[src/rtl/seq_mult_pkg.sv]
// Shared types and constants for the multiplier display path: the converter
// FSM state encoding and the width of one BCD digit.
package seq_mult_pkg;

  typedef enum logic [1:0] {
    IDLE  = 2'd0,
    SHIFT = 2'd1,
    DONE  = 2'd2
  } state_t;

  localparam int BCD_W = 4;

endpackage : seq_mult_pkg

[src/rtl/bcd_digit_adj.sv]
// Double-dabble correction for one BCD digit: a digit of 5 or more gets 3
// added so the following left shift carries correctly into the next digit.
module bcd_digit_adj
  import seq_mult_pkg::*;
(
  input  logic [BCD_W-1:0] d_in,
  output logic [BCD_W-1:0] d_out
);

  assign d_out = (d_in >= BCD_W'(5)) ? d_in + BCD_W'(3) : d_in;

endmodule : bcd_digit_adj

[src/rtl/seq_bin2bcd.sv]
// Sequential shift-and-add-3 binary to BCD converter, one bit per cycle.
// Optional leading-zero blank flags are built when BIN2BCD_BLANK_EN is defined.
module seq_bin2bcd
  import seq_mult_pkg::*;
#(
  parameter int BIN_W  = 8,
  parameter int DIGITS = 3
) (
  input  logic                    clk,
  input  logic                    clr,
  input  logic                    start,
  input  logic [BIN_W-1:0]        bin,
  output logic                    busy,
  output logic                    done,
  output logic [BCD_W*DIGITS-1:0] bcd,
  output logic [DIGITS-1:0]       blank
);

  localparam int CNT_W  = $clog2(BIN_W + 1);
  localparam int BCD_TW = BCD_W * DIGITS;

  state_t              r_state;
  logic [CNT_W-1:0]    r_cnt;
  logic [BIN_W-1:0]    r_shreg;
  logic [BCD_TW-1:0]   r_digits;
  logic [BCD_TW-1:0]   r_bcd;
  logic                r_busy;
  logic                r_done;

  logic [BCD_TW-1:0]   w_adj;
  logic [BCD_TW-1:0]   w_digits_next;
  logic [BIN_W-1:0]    w_shreg_next;
  logic                w_last;

  generate
    for (genvar gi = 0; gi < DIGITS; gi++) begin : g_adj
      bcd_digit_adj u_adj (
        .d_in  (r_digits[gi*BCD_W +: BCD_W]),
        .d_out (w_adj[gi*BCD_W +: BCD_W])
      );
    end
  endgenerate

  // Correct then shift in the same cycle; the adjusted MSB falls off the top.
  assign {w_digits_next, w_shreg_next} = {w_adj, r_shreg} << 1;
  assign w_last = (r_cnt == CNT_W'(BIN_W - 1));

  always_ff @(posedge clk) begin
    if (clr) begin
      r_state  <= IDLE;
      r_cnt    <= '0;
      r_shreg  <= '0;
      r_digits <= '0;
      r_bcd    <= '0;
      r_busy   <= 1'b0;
      r_done   <= 1'b0;
    end else begin
      case (r_state)
        IDLE: begin
          r_done <= 1'b0;
          if (start) begin
            r_shreg  <= bin;
            r_digits <= '0;
            r_cnt    <= '0;
            r_busy   <= 1'b1;
            r_state  <= SHIFT;
          end
        end
        SHIFT: begin
          r_digits <= w_digits_next;
          r_shreg  <= w_shreg_next;
          r_cnt    <= r_cnt + CNT_W'(1);
          if (w_last) begin
            r_bcd   <= w_digits_next;
            r_done  <= 1'b1;
            r_state <= DONE;
          end
        end
        DONE: begin
          r_done  <= 1'b0;
          r_busy  <= 1'b0;
          r_state <= IDLE;
        end
        default: begin
          r_done  <= 1'b0;
          r_busy  <= 1'b0;
          r_state <= IDLE;
        end
      endcase
    end
  end

  assign busy = r_busy;
  assign done = r_done;
  assign bcd  = r_bcd;

`ifdef BIN2BCD_BLANK_EN
  logic [DIGITS-1:0] r_blank;
  logic [DIGITS-1:0] w_blank;

  // The ones digit is never blanked so a zero result still shows "0".
  generate
    for (genvar gi = 0; gi < DIGITS; gi++) begin : g_blank
      if (gi == 0) begin : g_ones
        assign w_blank[gi] = 1'b0;
      end else begin : g_upper
        assign w_blank[gi] = (w_digits_next[BCD_TW-1:gi*BCD_W] == '0);
      end
    end
  endgenerate

  always_ff @(posedge clk) begin
    if (clr) begin
      r_blank <= '0;
    end else if (r_state == SHIFT && w_last) begin
      r_blank <= w_blank;
    end
  end

  assign blank = r_blank;
`else
  assign blank = '0;
`endif

endmodule : seq_bin2bcd
[config.mk]
export PLATFORM = ihp-sg13g2
export DESIGN_NAME = seq_bin2bcd
export DESIGN_NICKNAME = d
export VERILOG_FILES = /design/src/rtl/seq_mult_pkg.sv /design/src/rtl/bcd_digit_adj.sv /design/src/rtl/seq_bin2bcd.sv
export SDC_FILE = /design/constraint.sdc
export NUM_CORES = 1
export LEC_CHECK = 0
export ABC_AREA = 1
export BUFFER_PORTS_ARGS = -buffer_cell sg13g2_buf_4
export CAP_MARGIN = 15
export CORE_ASPECT_RATIO = 1.2
export CORE_MARGIN = 22
export CORE_UTILIZATION = 40
export DETAILED_ROUTE_END_ITERATION = 6
export PLACE_DENSITY_LB_ADDON = 0.15
export SYNTH_ARGS = -nofsm -noshare
export SYNTH_HDL_FRONTEND = slang
export SYNTH_SLANG_ARGS = --single-unit
[constraint.sdc]
create_clock -name clk -period 1.2 [get_ports clk]
set_input_delay 0 -clock clk [delete_from_list [all_inputs] [get_ports clk]]
set_output_delay 0 -clock clk [all_outputs]
set_load 0.05 [all_outputs]
-- After elaboration in Yosys (flattened, before gate mapping)
Index checks and enable logic that the tools add are counted.
- equal/unequal tests: 4
- multiplexer cells: 14
- bitwise logic cells: 1
- reduce and logical (&&, ||, !) cells: 7
- $add $sub $neg: 4
- magnitude comparators: 3
- operators by type and width (kind ; number):
    case mux 12 bit (2 select lines) ; 1
    case mux 8 bit (2 select lines) ; 1
    >= comparator 4 x 3 -> 1 bit (second input constant) ; 3
    2-to-1 mux 12 bit ; 1
    2-to-1 mux 4 bit ; 3
    adder 4 x 2 -> 4 bit (second input constant) ; 2
    2-to-1 mux 8 bit ; 1
    case mux 4 bit (2 select lines) ; 1
    AND reduction 2 bit ; 4
    adder 4 x 1 -> 4 bit (second input constant) ; 1
    equality test 4 x 3 -> 1 bit (second input constant) ; 1
    2-to-1 mux 2 bit ; 2
    != test 2 bit (second input constant) ; 2
    case mux 2 bit (2 select lines) ; 1
    adder 3 x 2 -> 3 bit (second input constant) ; 1
    2-to-1 mux 3 bit ; 1
    equality test 2 x 1 -> 1 bit (second input constant) ; 1
    logical NOT 2 bit ; 1
    case mux 1 bit (2 select lines) ; 1
    nonzero test 2 bit ; 1
    OR reduction 2 bit ; 1
    2-to-1 mux 1 bit ; 1
    NOT 1 bit ; 1
- logic and storage cells: 40
- bits in registers: 40
- output and inout port bits: 17
- input port bits: 11

-- Logic depth before layout (Yosys ltp)
- depth in word-level cells: 3
- depth in mapped cells: 9
- depth with buffers taken out: 9

-- Modules after synthesis
From an unflattened synthesis, not the netlist that was laid out.
- cell total of the unflattened synthesis: 236
- area total of the unflattened synthesis: 3708.5 sq um
- modules (own cells, without submodules) (module ; instances ; area an instance (sq um) ; cells an instance ; seq. area each (sq um)):
    seq_bin2bcd ; 1 ; 3305.7 ; 194 ; 1959.6
    bcd_digit_adj ; 3 ; 134.3 ; 14 ; 0.0

-- Worst setup path before layout
OpenSTA, ideal clock, no wires.
- path kind: register to register
- start: reg r_cnt[0]
- end: reg r_bcd[2] (netlist: bcd[2])
- buffers on the path: 0
- library setup time: 119 ps
- data arrival time: 772 ps
- required time: 1081 ps
- setup slack: 309 ps
- clock period less this slack: 891 ps
- stages on the path, launching flop included: 8
- cells stage by stage: dfrbpq_1 -> nand2_2 -> nor2b_2 -> nand2b_2 -> nor2_2 -> inv_4 -> nor3_1 -> nor2b_1
- word-level cells in the longest chain between the ends: 2
- ends and longest elaborated chain (element ; line ; RTL):
    start, declared ; seq_bin2bcd.sv:23 ; logic [CNT_W-1:0] r_cnt;
    start signal, assigned ; seq_bin2bcd.sv:72 ; r_cnt <= r_cnt + CNT_W'(1);
    equality test 4 x 3 -> 1 bit ; seq_bin2bcd.sv:46 ; assign w_last = (r_cnt == CNT_W'(BIN_W - 1));
    AND reduction 2 bit (no line) ; n/a ;
    end signal, assigned ; seq_bin2bcd.sv:74 ; r_bcd <= w_digits_next;
    end, declared ; seq_bin2bcd.sv:26 ; logic [BCD_TW-1:0] r_bcd;
No other way between the ends.
A chain may end at the register's enable or synchronous reset.

-- Final worst setup path
- start: reg r_cnt[0]
- end: reg r_bcd[7] (netlist: bcd[7])
Same word-level chain as after synthesis.

==> metrics <==
outcome finished, final reports clean; clk_skew ~0.0029 ns; Post-CTS Hold Fix Bufs 3; DRT Metal2 WL 3660 um; PortBufs 24; FF-to-FF path depth 7; gr usage total ~4.7%; WL final between 6000 and 7000 um; Yosys reg bits 40; minimum clock period 1.05 ns; 1st-pass router iterations 4; die width roughly 130 um; CTS max path bufs 2; Slew HR 88.1%; Final Hold Viols 0; Hold Path Class in2reg; leakage power between 200 and 300 nW; Cell Chain, Critical Path nand2_2 -> nor2b_2 -> nand2b_2 -> nor2_2 -> buf_1 -> o21ai_1 -> a21oi_1; post-synthesis sequential area ratio 53.9%; post-route setup slack between 0.1 and 0.15 ns; cells resized by post-CTS repair 0; Metal3 routed wirelength 2560 um; Max stage delay on crit path 0.22 ns; CTS Sinks 40; Ports 28; Rows 27; die footprint 19,400 um2; Mapped Area ~3600 um2; worst flop-to-flop path startpoint r_cnt[0]$_SDFFE_PP0P_; share of cells above drive strength 1 approximately 14%; inserted tap cell count 0; WP data required between 1 and 1.5 ns; diode count 0; largest cells by area after synthesis dfrbpq_1, nand2_1, o21ai_1, inv_1, nor2b_1; vias in the first global route 1,662; # Post-CTS Setup Buffers 0; Routed Antenna Nets 0; TritonCTS buffer count 9; placed inst area ~4300 um2; antenna violations before repair 0; largest net degree at the start of global routing 9; Clock Latency Late Sink roughly 0.23 ns; post-synth top area cell dfrbpq_1; drt wl/cell around 19 um; grt ovf 0; number of max-cap violations 0; final instance area about 4400 um2; share of the synthesized area in the top cell type a little over half; RSZ-0062 raised after global routing false; Vias/cell ~5.0; first-pass GRT wire length 9840 um; Final period util a little under 90%; crit path from r_cnt[0]$_SDFFE_PP0P_; commonest non-fill, non-tap cell in the layout nand2_1; Peak VDD IR roughly 4.1 mV; Worst-path clk slew 0.04 ns; cell count after synthesis approximately 250; Syn Area/Cell between 10 and 15 um2; drt drc 0; Initial Util about 40%; hpwl dp around 5000 um; PwrDens 584 nW/um2; final setup fails 0; highest-count cells in the layout ignoring fill and taps nand2_1, dfrbpq_1, tiehi; CP Data Arrival Time around 1.2 ns; DIE HEIGHT 148 um; setup TNS 0 ns; startpoint of the worst hold path bin[7]; CP Launch Type flip-flop; Yosys cell types 26; final net count about 340; Power, Total between 0.002 and 0.003 W; Worst Path Class, Setup reg2reg; Slew Limit Fails 0; max-fanout violation count 0; via count roughly 1,600; Crit-path slowest cell dfrbpq_1; pre-CTS setup slack 0.156 ns; reg2reg setup slack approximately 0.15 ns; H-tree depth 3; synth-to-layout area growth 22.3%; Reg-to-Reg End bcd[7]$_SDFFE_PP0P_; CORE AREA 8870 um2; CP Max Fanout 7; Worst setup EP type flip-flop; GPL Wtd Cong roughly 0.50; CTS root buf buf_4; DR WL Metal4 103 um; CTS tree built; worst slew pin tran 0.299 ns; 1st-iter DRT viols 64; Ys Warns 1; fmax roughly 950 MHz; worst hold stages 5; Worst Hold Endpoint r_shreg[7]$_SDFFE_PP0P_
==> state kept, by name (all words and copies together) (netlist names) <==
register  count
r_shreg       8
busy          1
r_digits     12
bcd          12
r_cnt         4
r_state       2
done          1
==> cells by family (layout without fill, tap and decap cells) <==
logic type,after synthesis,after routing,share of synthesized area (%)
buf+inv,44,81,8.09
flops,40,40,53.9
other cells,2,43,0.400
xor+xnor,1,1,0.400
simple gates,109,109,24.4
compound gates,50,50,12.7
==> area by class of cell <==
class,count,area [um2]
fill,552,4430
inverter,36,210
sequential,40,1960
tie,43,312
clock buffer,9,131
timing repair buffer,36,464
multi-input combinational,160,1360
==> worst max path at each step <==
stage / endpoint / slack, ns / cells after the start
floorplan: bcd[2]$_SDFFE_PP0P_ / 0.31 / 7
CTS: r_shreg[7]$_SDFFE_PP0P_ / 0.13 / 8
detailed placement: r_shreg[7]$_SDFFE_PP0P_ / 0.16 / 8
finish: bcd[7]$_SDFFE_PP0P_ / 0.15 / 7
global placement: r_shreg[7]$_SDFFE_PP0P_ / 0.16 / 8
global route: r_shreg[7]$_SDFFE_PP0P_ / 0.05 / 8
==> routing by layer <==
metal	up-vias	global-route usage [%]	part of all wire, %
Metal5	-	0	0
Metal4	0	0	1.6
Metal3	10	6.82	40
Metal2	688	12.8	58
Metal1	929	-	-
==> power breakdown <==
| group | internal (W) | switching [W] |
|---|---|---|
| Clock | 0.000274 | 0.000286 |
| Combinational | 0.0000578 | 0.000115 |
| Sequential | 0.00185 | 0.0000105 |
| Total | 0.00218 | 0.000412 |
==> synth_stat cells <==
cell / n
nor2_2: 3
inv_4: 2
o21ai_1: 33
nand2_1: 51
xnor2_1: 1
tiehi: 1
buf_1: 5
nand3_1: 9
a21oi_1: 15
tielo: 1
nor2b_2: 1
nand3b_1: 1
nor3_1: 5
nor2b_1: 17
nor2_1: 18
buf_4: 1
nand2b_2: 1
buf_8: 1
a21oi_2: 1
inv_1: 32
buf_2: 1
nand2_2: 2
inv_2: 2
a21o_1: 1
dfrbpq_1: 40
nand4_1: 1
==> metrics by stage <==
step / std cells / hold WS [ns] / util (%)
3_5_place_dp: 312 / 0.163 / 48.1
3_3_place_gp: 312 / 0.154 / 48.1
5_1_grt: 324 / 0.0314 / 50.1
6_report: 324 / 0.0323 / 50.1
4_1_cts: 324 / 0.0258 / 50.1
2_1_floorplan: 287 / 0.110 / -
==> critical path: cells and delay by family (launching register included) <==
family | cells | cell delay [ns]
buffers and inverters | 1 | 0.16
AOI/OAI and AO/OA | 2 | 0.16
DFF | 1 | 0.22
and+or+nand+nor | 4 | 0.38
Power figures use the tool's default switching activity.
